--- config.mk ---
export PLATFORM = asap7
export DESIGN_NAME = interleaver_commutator_ctrl
export DESIGN_NICKNAME = d
export VERILOG_FILES = /design/src/rtl/interleaver_commutator_ctrl.sv
export SDC_FILE = /design/constraint.sdc
export NUM_CORES = 1
export LEC_CHECK = 0
export BUFFER_PORTS_ARGS = -buffer_cell BUFx4_ASAP7_75t_R
export CAP_MARGIN = 10
export CORE_UTILIZATION = 45
export CORNER = BC
export DETAILED_ROUTE_END_ITERATION = 6
export HOLD_SLACK_MARGIN = 8.0
export PLACE_DENSITY_LB_ADDON = 0.2
export SLEW_MARGIN = 15
export SYNTH_ARGS = -nofsm -noshare
export SYNTH_HDL_FRONTEND = slang
export SYNTH_SLANG_ARGS = --single-unit
export TNS_END_PERCENT = 10
--- constraint.sdc ---
# times in ps, capacitances in fF
create_clock -name clk -period 230 [get_ports clk]
set_input_delay 46 -clock clk [delete_from_list [all_inputs] [get_ports clk]]
set_output_delay 46 -clock clk [all_outputs]
set_load 1 [all_outputs]
--- src/rtl/interleaver_commutator_ctrl.sv ---
// Commutator control for a convolutional byte interleaver: tracks packet
// alignment from sync bytes and steers each byte to its branch buffer.
module interleaver_commutator_ctrl #(
  parameter int BRANCHES = 12,
  parameter int DEPTH    = 17,
  parameter int PKT_LEN  = 204
) (
  input  logic                clk,
  input  logic                reset,
  input  logic                en,
  input  logic                sync_in,
  output logic [BRANCHES-1:0] buf_en,
  output logic [3:0]          branch_sel,
  output logic                locked,
  output logic                pkt_err,
  output logic                fill_done
);

  localparam int             BCW       = $clog2(PKT_LEN);
  localparam logic [11:0]    FILL      = 12'(DEPTH * BRANCHES * (BRANCHES - 1));
  localparam logic [3:0]     LAST_BR   = 4'(BRANCHES - 1);
  localparam logic [BCW-1:0] LAST_BYTE = BCW'(PKT_LEN - 1);

  typedef enum logic {HUNT = 1'b0, LOCKED = 1'b1} state_t;

  state_t         state_q, state_d;
  logic [3:0]     nxt_br_q, nxt_br_d;
  logic [BCW-1:0] byte_cnt_q, byte_cnt_d;
  logic [1:0]     miss_cnt_q, miss_cnt_d;
  logic [11:0]    fill_cnt_q, fill_cnt_d;
  logic           locked_q, locked_d;
  logic           pkt_err_q, pkt_err_d;
  logic           fill_done_q, fill_done_d;

  logic           hunt_sync_s;
  logic           misplaced_s;
  logic           missing_s;
  logic [3:0]     cur_br_s;

  function automatic logic [BRANCHES-1:0] br_onehot(input logic [3:0] idx);
    logic [BRANCHES-1:0] v;
    for (int i = 0; i < BRANCHES; i++) begin
      v[i] = (idx == 4'(i));
    end
    return v;
  endfunction

  // Branch selection for the byte presented this cycle.
  always_comb begin
    hunt_sync_s = (state_q == HUNT) && en && sync_in;
    misplaced_s = (state_q == LOCKED) && en && sync_in && (byte_cnt_q != '0);
    missing_s   = (state_q == LOCKED) && en && !sync_in && (byte_cnt_q == '0);
    if (hunt_sync_s || misplaced_s) begin
      cur_br_s = 4'd0;
    end else begin
      cur_br_s = nxt_br_q;
    end
  end

  // Buffer strobes; HUNT only passes the sync byte and reset blanks everything.
  always_comb begin
    buf_en     = '0;
    branch_sel = 4'd0;
    if (!reset) begin
      buf_en     = '0;
      branch_sel = 4'd0;
    end else begin
      branch_sel = cur_br_s;
      if (en && ((state_q == LOCKED) || sync_in)) begin
        buf_en = br_onehot(cur_br_s);
      end else begin
        buf_en = '0;
      end
    end
  end

  // Alignment FSM and counters.
  always_comb begin
    state_d    = state_q;
    nxt_br_d   = nxt_br_q;
    byte_cnt_d = byte_cnt_q;
    miss_cnt_d = miss_cnt_q;
    fill_cnt_d = fill_cnt_q;
    pkt_err_d  = 1'b0;
    if (en) begin
      case (state_q)
        HUNT: begin
          if (sync_in) begin
            state_d    = LOCKED;
            nxt_br_d   = 4'd1;
            byte_cnt_d = BCW'(1);
            miss_cnt_d = 2'd0;
            fill_cnt_d = 12'd1;
          end else begin
            state_d = HUNT;
          end
        end
        LOCKED: begin
          if (misplaced_s) begin
            pkt_err_d  = 1'b1;
            nxt_br_d   = 4'd1;
            byte_cnt_d = BCW'(1);
            miss_cnt_d = 2'd0;
            fill_cnt_d = 12'd1;
          end else if (missing_s && (miss_cnt_q == 2'd2)) begin
            state_d    = HUNT;
            nxt_br_d   = 4'd0;
            byte_cnt_d = '0;
            miss_cnt_d = 2'd0;
            fill_cnt_d = 12'd0;
          end else begin
            nxt_br_d   = (cur_br_s == LAST_BR) ? 4'd0 : cur_br_s + 4'd1;
            byte_cnt_d = (byte_cnt_q == LAST_BYTE) ? '0 : byte_cnt_q + BCW'(1);
            fill_cnt_d = (fill_cnt_q == FILL) ? FILL : fill_cnt_q + 12'd1;
            if (missing_s) begin
              miss_cnt_d = miss_cnt_q + 2'd1;
            end else if (byte_cnt_q == '0) begin
              miss_cnt_d = 2'd0;
            end else begin
              miss_cnt_d = miss_cnt_q;
            end
          end
        end
        default: begin
          state_d = HUNT;
        end
      endcase
    end else begin
      pkt_err_d = 1'b0;
    end
    locked_d    = (state_d == LOCKED);
    fill_done_d = (fill_cnt_d == FILL);
  end

  // State registers with synchronous active-low reset.
  always_ff @(posedge clk) begin
    if (!reset) begin
      state_q     <= HUNT;
      nxt_br_q    <= 4'd0;
      byte_cnt_q  <= '0;
      miss_cnt_q  <= 2'd0;
      fill_cnt_q  <= 12'd0;
      locked_q    <= 1'b0;
      pkt_err_q   <= 1'b0;
      fill_done_q <= 1'b0;
    end else begin
      state_q     <= state_d;
      nxt_br_q    <= nxt_br_d;
      byte_cnt_q  <= byte_cnt_d;
      miss_cnt_q  <= miss_cnt_d;
      fill_cnt_q  <= fill_cnt_d;
      locked_q    <= locked_d;
      pkt_err_q   <= pkt_err_d;
      fill_done_q <= fill_done_d;
    end
  end

  assign locked    = locked_q;
  assign pkt_err   = pkt_err_q;
  assign fill_done = fill_done_q;

endmodule

# After elaboration in Yosys (flattened, before gate mapping)
# Index checks and enable logic that the tools add are counted.
# word_totals
word_cells	78
regBits	29
output_inout_bits	19
# op_classes
addsub	4
muxes	31
n_eq_ne	17
n_reduce_logical	18
bitwise_logic	1
# ops
operator	count
$mux 12	7
$mux 8	4
$eq 12x12->1 const B	2
$mux 4	6
$pmux 12 s2	1
$eq 4x3->1 const B	4
$eq 4x4->1 const B	4
$pmux 8 s2	1
$add 12x1->12 const B	1
$mux 2	5
$logic_and 1x1->1	9
$add 8x1->8 const B	1
$eq 4x2->1 const B	2
$eq 8x8->1 const B	1
$logic_not 8->1	1
$pmux 4 s2	1
$reduce_bool 8->1	1
$reduce_and 3->1	2
$ne 5x1->1 const B	1
$add 4x1->4 const B	1
$eq 4x1->1 const B	1
$logic_not 4->1	1
$mux 1	4
$pmux 2 s2	1
other kinds (8)	9

# Depth between registers and ports, before layout
# Gate-level depths: netlist of run 1.
# depth
word_depth	10
mapped_depth	9
depth_no_buf	7

# Least setup slack after synthesis of run 1
# No wires, ideal clock.
# synth_timing
path_kind	register -> register
startpoint	register fill_cnt_q[1]
endpoint	register fill_done_q, in the netlist fill_done
synth_period_minus_slack_ps	255.6
required_ps	214.6
setup_ps	15.4
arrival_time_ps	240.2
slack_ps	-25.6
stages_incl_launch_ff	8
cell_sequence	DFFHQNx1 > OR5x1 > OR5x1 > NOR2x2 > AO211x2 > AO32x1 > AND5x1 > AND5x2
# synth_via
elab_chain_cells	7
word_cells_on_any_way	9
classes_between	add/sub: 1; eq/ne: 2; mux: 6
# synth_lines
item	line	text
from (decl)	30	logic [11:0] fill_cnt_q, fill_cnt_d;
from (signal assigned)	151	fill_cnt_q <= fill_cnt_d;
$add 12x1->12 / $eq 12x12->1 (equally long branches)	114	fill_cnt_d = (fill_cnt_q == FILL) ? FILL : fill_cnt_q + 12'd1;
$mux 12	114	
$mux 12	105	end else if (missing_s && (miss_cnt_q == 2'd2)) begin
$mux 12	99	if (misplaced_s) begin
$pmux 12 s2	86	case (state_q)
$mux 12 *	85	if (en) begin
$eq 12x12->1 *	132	fill_done_d = (fill_cnt_d == FILL);
to (signal assigned)	154	fill_done_q <= fill_done_d;
to (decl)	33	logic fill_done_q, fill_done_d;
# Every way passes the cells marked *; elsewhere a longest branch is shown, timed or not.
# A chain may end at the register's enable or synchronous reset.

# Worst setup path in the final report of run 1
# layout_timing
startpoint	register byte_cnt_q[0]
endpoint	output buf_en[1]
# layout_via
elab_chain_cells	7
# layout_lines
item	line	text
from (decl)	28	logic [BCW-1:0] byte_cnt_q, byte_cnt_d;
from (signal assigned)	149	byte_cnt_q <= byte_cnt_d;
$reduce_bool 8->1	51	misplaced_s = (state_q == LOCKED) && en && sync_in && (byte_cnt_q != '0);
$logic_and 1x1->1	51	
$logic_or 1x1->1	53	if (hunt_sync_s || misplaced_s) begin
$mux 4	53	
$eq 4x1->1	43	v[i] = (idx == 4'(i));
$mux 12	69	if (en && ((state_q == LOCKED) || sync_in)) begin
$mux 12	64	if (!reset) begin
to (decl)	12	output logic [BRANCHES-1:0] buf_en,
# No other way between the ends.

==> reports/results.tsv, run 1 <==
stage	metric	value	unit
floorplanning	total core area	58.4	um^2
floorplanning	I/O Pins	23	
pwr	VDD IR max	3600	uV
critical_path	Critical Path, Cell by Cell	AND5x2 -> NAND2x2 -> OA21x2 -> OR3x2 -> INVx2 -> AND5x1 -> BUFx4f	
pwr	sw power	0.109	mW
routing	Iter 0 DRT Violations	62	
pwr	Switching Share	26.2	%
sta	Final Cycle Share	119	%
critical_path	RR Endpoint	fill_done	
routing	WL final	565	um
pwr	Power Dens Cells	11800	nW/um^2
floorplanning	die area	95.6	um^2
sta	Worst Skew	3.78	ps
routing	Pre-Repair DR Iteration Count	4	
placement	pre-CTS setup slack	-22.7	ps
sta	Peak Freq	3.65	GHz
critical_path	Setup CP Type	reg -> out	
min_path	WHS Endpoint	miss_cnt_q[0]	
cts	clk sinks	29	
global_routing	vias in the first global route	2086	
critical_path	maximum fanout along the worst path	5	
synthesis	Most used DFF post-synth	DFFHQNx1	
sta	setup ws final	-44.0	ps
critical_path	Crit path arrival time	228	ps
routing	Routed M4 length	48	um
global_routing	global-route wire length before repair	907	um
pwr	Clk pwr share	35.9	%
sta	WHS	37.0	ps
synthesis	area share of the largest cell type after synthesis	31.1	%
critical_path	required time worst endpoint	184	ps
final_layout	commonest non-fill, non-tap cell in the layout	BUFx3	
run_status	failing checks	negative setup slack	
floorplanning	row cnt	28	
min_path	HP Class	in -> reg	
sta	Slew @ Worst Pin	63.2	ps
sta	setup TNS	-555	ps
global_routing	largest net degree at the start of global routing	19	
run_status	outcome	finished with violations	
cts	CTS clk-pin slew, worst paths	23	ps
critical_path	Largest stage delay, worst path	46	ps
sta	Hold Vio Cnt, Final	0	
sta	min Tclk post-route	274	ps
cts	CTS Buf Count	5	
routing	DR vias	2336	
sta	RSZ-0062 raised after global routing	true	
critical_path	crit end category	output port	
routing	vias per inst	6.69	
critical_path	launch point of the worst path	byte_cnt_q[0]	
min_path	Hold Startpoint	sync_in	
sta	final slew viol count	0	
synthesis	Net Count, Synth	234	
floorplanning	Starting Density	46.6	%
pwr	Reg power frac	47.1	%
placement	Post-DP HPWL	434	um
placement	routability cong.	0.552	
synthesis	sequential share of the synthesized area	31.1	%
final_layout	Area Overhead vs Synth	29.2	%
routing	M3 WL	264	um
synthesis	Syn Area/Cell	0.118	um^2
critical_path	Crit Reg-Reg Startpoint	byte_cnt_q[0]	
critical_path	Startpoint Class	flop	
cts	clock root cell	BUFx2	
synthesis	Synth Cell Area	27.2	um^2
final_layout	share of cells above drive strength 1	44.4	%
job	number of max-cap violations	0	
synthesis	Ys Warns	1	
final_layout	fin nets	296	
sta	Max-slew headroom	80.3	%
global_routing	Congestion Overflow GR	0	
routing	M2 Wirelength	244	um
placement	dpl cells	338	
routing	remaining antenna violation count	0	
critical_path	r2r setup slk	-13	ps
synthesis	synthesis-stage register bit count	29	
synthesis	Gate Count Post-Synth	230	
synthesis	Async SR Flop Fraction	0	%
min_path	hold path cells	3	
cts	CTS tree	built	
floorplanning	die height	9.78	um
synthesis	Synth area leader	DFFHQNx1	
pwr	Pleak	25.0	nW
cts	Worst-Skew Late Latency	38	ps
cts	Bufs on Longest Clock Path	2	
final_layout	most frequent cells in the layout	46 x BUFx3, 29 x INVx1, 26 x DFFHQNx1	
critical_path	CP max-delay cell	DFFHQNx2	
sta	Final setup viols	18	
critical_path	worst-case reg-to-reg path depth	8	
pwr	Internal Power	0.307	mW
final_layout	Finished Layout Cells	349	
global_routing	GRT Util Overall	7.10	%
routing	WL per Instance	1.62	um
cts	H-Tree Depth	2	
floorplanning	DIE WIDTH	9.78	um
final_layout	ant diodes	0	
routing	DRC	0	
pwr	proportion of power drawn by combinational gates	17.0	%
synthesis	most area-consuming cells after synthesis	DFFHQNx1 31%, AND3x1 5.5%, INVx1 5.0%, OR3x1 4.8%, OA211x2 4.7%	
placement	number of port buffers	22	
synthesis	Synth cell types	33	
[metal layers]
layer  share of wire (%)  track usage (%)
M5                   1.4             1.75
M4                   8.5             2.47
M3                    47             13.8
M6                     0                0
M7                     0                0
M2                    43             16.5
[cell type report]
| cell class | instances | area [um^2] |
|---|---|---|
| Multi-Input combinational cell | 157 | 16.4 |
| Fill cell | 314 | 23.2 |
| Clock buffer | 8 | 0.831 |
| Inverter | 31 | 1.39 |
| Tap cell | 56 | 1.63 |
| Timing Repair Buffer | 68 | 6.43 |
| Sequential cell | 29 | 8.50 |
[synth_stat cells (2+ instances only)]
cell type / number
AO21x1: 14
INVx1: 31
OA21x2: 11
NOR2x1: 14
OR5x1: 6
BUFx2: 9
NAND2x1: 9
AND4x1: 10
OA211x2: 11
AND5x1: 6
AO32x1: 2
OAI21x1: 6
BUFx3: 2
OR2x2: 4
AND3x1: 17
AOI21x1: 6
OR4x1: 3
AND5x2: 2
BUFx6f: 2
OR3x1: 15
DFFHQNx1: 29
AND2x2: 10
[logic make-up (layout without fill, tap and decap cells)]
group / Yosys count / after routing / share of synthesized area, %
AOI/OAI and AO/OA: 57 / 57 / 23.6
buffers and inverters: 44 / 107 / 9.11
DFF: 29 / 29 / 31.1
and+or+nand+nor: 100 / 100 / 36.2
[per-stage QoR]
stage          utilization [%]  total power, mW  cell area, um^2
3_5_place_dp              57.8            0.271             33.8
3_3_place_gp              57.8            0.271             33.8
5_1_grt                   60.2            0.424             35.1
2_1_floorplan                -            0.252             27.3
6_report                  60.2            0.416             35.1
4_1_cts                   59.9            0.416             35.0
[flip-flops by register name, summed over array words and instances (netlist names)]
| signal | cells |
|---|---|
| miss_cnt_q | 2 |
| nxt_br_q | 4 |
| fill_done | 1 |
| pkt_err | 1 |
| locked | 1 |
| byte_cnt_q | 8 |
| fill_cnt_q | 12 |
[how the worst max path moves through the flow]
stage,endpoint,slack [ps],depth (start not counted)
after floorplan,fill_done,-10,8
after global placement,buf_en[1],-21,7
after detailed placement,buf_en[1],-23,7
after CTS,buf_en[1],-45,7
after global routing,buf_en[1],-50,7
final,buf_en[1],-44,7
[what timing repair did]
action | 4_1_cts | 5_1_grt
hold buffers | 0 | 0
gates resized for setup | 16 | 0
pin swaps | 9 | 2
setup buffers | 1 | 2
setup endpoints to repair | 19 | 19
[critical path, delay by kind of cell (launching register included)]
| kind | cells | cell delay, ps |
|---|---|---|
| AOI/OAI and AO/OA | 1 | 18 |
| DFF | 1 | 46 |
| and+or+nand+nor | 4 | 102 |
| buffers and inverters | 2 | 23 |
[power by group through the flow]
stage | Sequential (mW) | Clock (mW) | Combinational (mW)
after floorplan | 0.203 | 0 | 0.0485
after global placement | 0.204 | 0 | 0.0675
after detailed placement | 0.204 | 0 | 0.0675
after CTS | 0.196 | 0.150 | 0.0698
after global routing | 0.196 | 0.155 | 0.0732
final | 0.196 | 0.149 | 0.0705
Note: power is estimated with default switching activity, not from simulation.
==> inputs of run 2 (changes only) <==
- CORE_ASPECT_RATIO: default -> 0.8
==> reports/results.tsv, run 2 (same netlist as run 1, synthesis figures left out) <==
stage	metric	value	unit
routing	M2 Wirelength	249	um
final_layout	fin nets	298	
pwr	Power Dens Cells	12400	nW/um^2
floorplanning	Starting Density	46.6	%
global_routing	Congestion Overflow GR	0	
final_layout	fin util	60.6	%
sta	min Tclk post-route	279	ps
critical_path	Setup CP Type	reg -> out	
critical_path	crit end category	output port	
routing	Iter 0 DRT Violations	86	
final_layout	most frequent cells in the layout	47 x BUFx3, 29 x INVx1, 26 x DFFHQNx1	
routing	Routed M4 length	69	um
cts	Bufs on Longest Clock Path	2	
min_path	HP Class	in -> reg	
critical_path	Startpoint Class	flop	
placement	dpl cell area	34.1	um^2
critical_path	Crit path arrival time	233	ps
routing	remaining antenna violation count	0	
pwr	VDD IR max	5250	uV
critical_path	CP max-delay cell	DFFHQNx1	
job	number of max-cap violations	0	
routing	vias per inst	6.79	
floorplanning	die area	95.7	um^2
routing	WL final	566	um
sta	Final setup viols	17	
critical_path	Critical Path, Cell by Cell	AND5x2 -> NAND2x2 -> OA21x2 -> OR3x2 -> INVx2 -> AND5x1 -> BUFx4f	
cts	CTS Buf Count	5	
floorplanning	I/O Pins	23	
global_routing	vias in the first global route	2059	
routing	M3 WL	236	um
critical_path	maximum fanout along the worst path	5	
cts	CTS clk-pin slew, worst paths	24	ps
routing	WL per Instance	1.64	um
run_status	outcome	finished with violations	
final_layout	top flop regs	fill_cnt_q (12), byte_cnt_q (8), nxt_br_q (4)	
sta	final slew viol count	0	
sta	Worst Skew	4.05	ps
min_path	Hold Startpoint	en	
final_layout	Area Overhead vs Synth	29.9	%
global_routing	GRT Util Overall	7.71	%
routing	Pre-Repair DR Iteration Count	3	
sta	Hold Vio Cnt, Final	0	
pwr	Tot Pwr	0.438	mW
floorplanning	row cnt	25	
floorplanning	DIE WIDTH	10.7	um
final_layout	multi-input logic area	16.4	um^2
placement	Post-DP HPWL	437	um
cts	clock root cell	BUFx2	
cts	CTS tree	built	
pwr	Pleak	25.7	nW
global_routing	global-route wire length before repair	934	um
critical_path	Crit Reg-Reg Startpoint	fill_cnt_q[2]	
final_layout	Fill cells	326	
sta	RSZ-0062 raised after global routing	true	
final_layout	share of cells above drive strength 1	44.7	%
placement	routability cong.	0.556	
routing	DRC	0	
critical_path	launch point of the worst path	byte_cnt_q[7]	
global_routing	largest net degree at the start of global routing	19	
cts	Worst-Skew Late Latency	38	ps
sta	Slew @ Worst Pin	69.8	ps
final_layout	max reg flops	12	
sta	Final Cycle Share	121	%
cts	clk sinks	29	
floorplanning	die height	8.95	um
routing	DR vias	2343	
run_status	failing checks	negative setup slack	
critical_path	Worst Path Buf+Inv	2	
sta	setup TNS	-631	ps
cts	H-Tree Depth	2	
placement	pre-CTS setup slack	-17.3	ps
critical_path	required time worst endpoint	184	ps
sta	Max-slew headroom	78.2	%
sta	Peak Freq	3.58	GHz
critical_path	cell family with most CP delay	simple AND/OR/NAND/NOR gates	
final_layout	commonest non-fill, non-tap cell in the layout	BUFx3	
final_layout	ant diodes	0	
final_layout	FF+latch area	8.50	um^2
critical_path	Largest stage delay, worst path	43	ps
final_layout	Finished Cell Area	35.3	um^2
sta	setup ws final	-49.4	ps
placement	number of port buffers	22	
final_layout	Reg with most FFs	fill_cnt_q	
floorplanning	total core area	58.3	um^2
[run 2: routing by layer]
layer  global-route usage (%)  up-vias  part of all wire, %
M7                          0        -                    0
M6                          0        0                    0
M5                       2.09        0                  1.9
M4                       3.01       13                   12
M3                       12.8      139                   42
M2                       19.8     1234                   44
M1                          -      957                    -
[run 2: stage by stage]
| step | hold slack [ps] | instances |
|---|---|---|
| floorplan | 45.1 | 230 |
| global placement | 52.8 | 337 |
| detailed placement | 51.8 | 337 |
| CTS | 40.3 | 345 |
| global route | 39.9 | 345 |
| finish | 41.6 | 345 |
[run 2: worst paths after layout]
kind / slack, ps / depth (start not counted) / end
max reg2reg: -11 / 7 / fill_done
min: 42 / 3 / miss_cnt_q[0]
max: -49 / 7 / buf_en[3]
min reg2reg: 52 / 2 / miss_cnt_q[0]
[run 2: layout make-up]
cell class	instances	share of cell area [%]
Clock buffer	7	2.60
Clock inverter	1	0.206
Inverter	31	3.92
Multi-Input combinational cell	157	46.3
Sequential cell	29	24.1
Tap cell	50	4.13
Timing Repair Buffer	70	18.8
[run 2: where the power goes]
group | leakage, nW | internal, mW | switching [mW] | total (mW)
clock network | 0.810 | 0.0994 | 0.0741 | 0.173
logic | 20.0 | 0.0338 | 0.0358 | 0.0696
registers | 4.90 | 0.193 | 0.00276 | 0.195
[run 2: worst reg2reg max path, stage delays in order, from the launching register on]
cell and delay (ps):
DFFHQNx1 46, OR5x1 42, OR5x1 41, NOR2x2 14, AND4x2 26, AO21x1 14
OA211x2 21, AND5x2 29
[run 2: timing repair]
action	4_1_cts	5_1_grt
pin swaps	10	3
endpoints found under the setup margin	18	18
setup buffers	0	0
hold buffers	0	0
resized for setup	15	0
==> inputs of run 3 (changes only) <==
--- a/config.mk
+++ b/config.mk
@@ -19,2 +19,2 @@
 export SYNTH_SLANG_ARGS = --single-unit
-export TNS_END_PERCENT = 10
+export TNS_END_PERCENT = 5
==> constraint.sdc (replaced) <==
# times in ps, capacitances in fF
create_clock -name clk -period 230 [get_ports clk]
set_input_delay 0 -clock clk [delete_from_list [all_inputs] [get_ports clk]]
set_output_delay 0 -clock clk [all_outputs]
set_load 1 [all_outputs]
==> reports/results.tsv, run 3 (same netlist as run 1, synthesis figures left out) <==
stage	metric	value	unit
pwr	VDD IR max	2790	uV
floorplanning	Starting Density	46.6	%
routing	Iter 0 DRT Violations	63	
placement	dpl cell area	33.0	um^2
critical_path	Worst path most repeated cell	OR5x1	
global_routing	GRT Util Overall	7.75	%
final_layout	max reg flops	12	
run_status	outcome	finished with violations	
cts	clock root cell	BUFx2	
floorplanning	DIE WIDTH	10.7	um
sta	RSZ-0062 raised after global routing	true	
final_layout	most frequent cells in the layout	40 x BUFx3, 30 x INVx1, 26 x DFFHQNx1	
routing	DRC	0	
job	number of max-cap violations	0	
cts	Worst-Skew Late Latency	37	ps
pwr	Power Dens Cells	11600	nW/um^2
sta	Hold Vio Cnt, Final	0	
critical_path	worst-case reg-to-reg path depth	7	
sta	final slew viol count	0	
routing	vias per inst	6.91	
final_layout	Fill cells	315	
final_layout	ant diodes	0	
routing	remaining antenna violation count	0	
critical_path	Crit path arrival time	264	ps
cts	H-Tree Depth	2	
sta	Peak Freq	4.28	GHz
floorplanning	row cnt	25	
floorplanning	total core area	58.3	um^2
min_path	hold path cells	4	
final_layout	Area Overhead vs Synth	31.9	%
cts	clk sinks	29	
sta	min Tclk post-route	234	ps
critical_path	required time worst endpoint	260	ps
final_layout	fin nets	298	
floorplanning	die area	95.7	um^2
sta	Max-slew headroom	75.7	%
pwr	Pleak	26.1	nW
global_routing	Congestion Overflow GR	0	
floorplanning	I/O Pins	23	
critical_path	Largest stage delay, worst path	42	ps
global_routing	vias in the first global route	2041	
critical_path	Crit Reg-Reg Startpoint	fill_cnt_q[3]	
placement	pre-CTS setup slack	-12.8	ps
placement	routability cong.	0.545	
critical_path	r2r setup slk	-4	ps
final_layout	Reg with most FFs	fill_cnt_q	
run_status	failing checks	negative setup slack	
min_path	WHS Endpoint	miss_cnt_q[0]	
critical_path	maximum fanout along the worst path	4	
routing	WL per Instance	1.72	um
placement	number of port buffers	22	
routing	Pre-Repair DR Iteration Count	4	
critical_path	Setup CP Type	reg -> reg	
sta	setup ws final	-3.88	ps
pwr	Tot Pwr	0.415	mW
critical_path	Startpoint Class	flop	
sta	Slew @ Worst Pin	77.7	ps
sta	Final setup viols	10	
cts	CTS tree	built	
cts	Bufs on Longest Clock Path	2	
final_layout	top flop regs	fill_cnt_q (12), byte_cnt_q (8), nxt_br_q (4)	
min_path	HP Class	in -> reg	
critical_path	Critical Path, Cell by Cell	OR5x1 -> OR5x1 -> NOR2x2 -> AND4x2 -> AO21x1 -> OA211x2 -> AND5x2	
final_layout	commonest non-fill, non-tap cell in the layout	BUFx3	
floorplanning	die height	8.95	um
critical_path	cell family with most CP delay	simple AND/OR/NAND/NOR gates	
final_layout	share of cells above drive strength 1	46.1	%
global_routing	largest net degree at the start of global routing	14	
sta	Final Cycle Share	102	%
cts	CTS Buf Count	5	
global_routing	global-route wire length before repair	939	um
final_layout	Finished Cell Area	35.9	um^2
critical_path	crit end category	flop	
final_layout	fin util	61.6	%
placement	Post-DP HPWL	423	um
sta	Worst Skew	3.13	ps
routing	WL final	593	um
critical_path	CP max-delay cell	DFFHQNx1	
critical_path	RR Endpoint	fill_done	
min_path	Hold Startpoint	sync_in	
critical_path	Worst Path Buf+Inv	0	
cts	CTS clk-pin slew, worst paths	20	ps
routing	DR vias	2385	
[run 3: cell types whose count changed in the layout (fill, tap and decap cells not counted), moves of 3 or more]
cell,change
BUFx4f,-3
BUFx2,+6
BUFx6f,+4
AND5x1,-3
BUFx3,-7
AND5x2,+3
[run 3: stage by stage]
| stage | cells | TNS, ps | hold slack (ps) |
|---|---|---|---|
| 2_1_floorplan | 230 | -10.1 | 19.0 |
| 3_5_place_dp | 324 | -20.5 | 24.6 |
| 4_1_cts | 344 | -3.63 | 8.26 |
| 5_1_grt | 345 | -92.2 | 8.94 |
| 6_report | 345 | -14.4 | 9.74 |
| 3_3_place_gp | 324 | -18.0 | 24.3 |
[run 3: worst max path at each step]
stage	startpoint	endpoint	cells past startpoint
floorplan	fill_cnt_q[0]	fill_done	8
global placement	fill_cnt_q[3]	fill_done	7
detailed placement	fill_cnt_q[3]	fill_done	7
CTS	fill_cnt_q[3]	fill_done	7
global route	byte_cnt_q[3]	buf_en[4]	7
finish	fill_cnt_q[3]	fill_done	7
[run 3: report_power, final]
part / internal (mW) / switching, mW / total [mW]
sequential: 0.193 / 0.00412 / 0.197
clock: 0.0791 / 0.0699 / 0.149
combinational: 0.0335 / 0.0360 / 0.0695
total: 0.305 / 0.110 / 0.415
[run 3: area by class of cell]
cell class / instances / area (um^2) / area share [%]
Timing Repair Buffer: 70 / 6.69 / 18.6
Multi-Input combinational cell: 157 / 17.0 / 47.5
Clock buffer: 8 / 0.831 / 2.32
Sequential cell: 29 / 8.50 / 23.7
Inverter: 31 / 1.37 / 3.82
Tap cell: 50 / 1.46 / 4.06
[run 3: layer usage]
layer / GRT usage (%) / wire [um] / vias up
M1: - / - / 957
M7: 0 / 0 / -
M2: 19.6 / 262 / 1272
M6: 0 / 0 / 0
M4: 2.71 / 64 / 15
M3: 13.6 / 255 / 141
M5: 1.91 / 10 / 0
[run 3: tightest hold or removal path, stage by stage]
cell	delay, ps
BUFx2	10
BUFx4	19
AO221x1	22
AOI21x1	7
[run 3: repair_timing]
| action | CTS | global route |
|---|---|---|
| endpoints found under the setup margin | 13 | 13 |
| pin swaps | 7 | 6 |
| hold buffers | 6 | 0 |
| resized for setup | 11 | 13 |
| endpoints found under the hold margin | 16 | 0 |
| setup buffers | 6 | 1 |
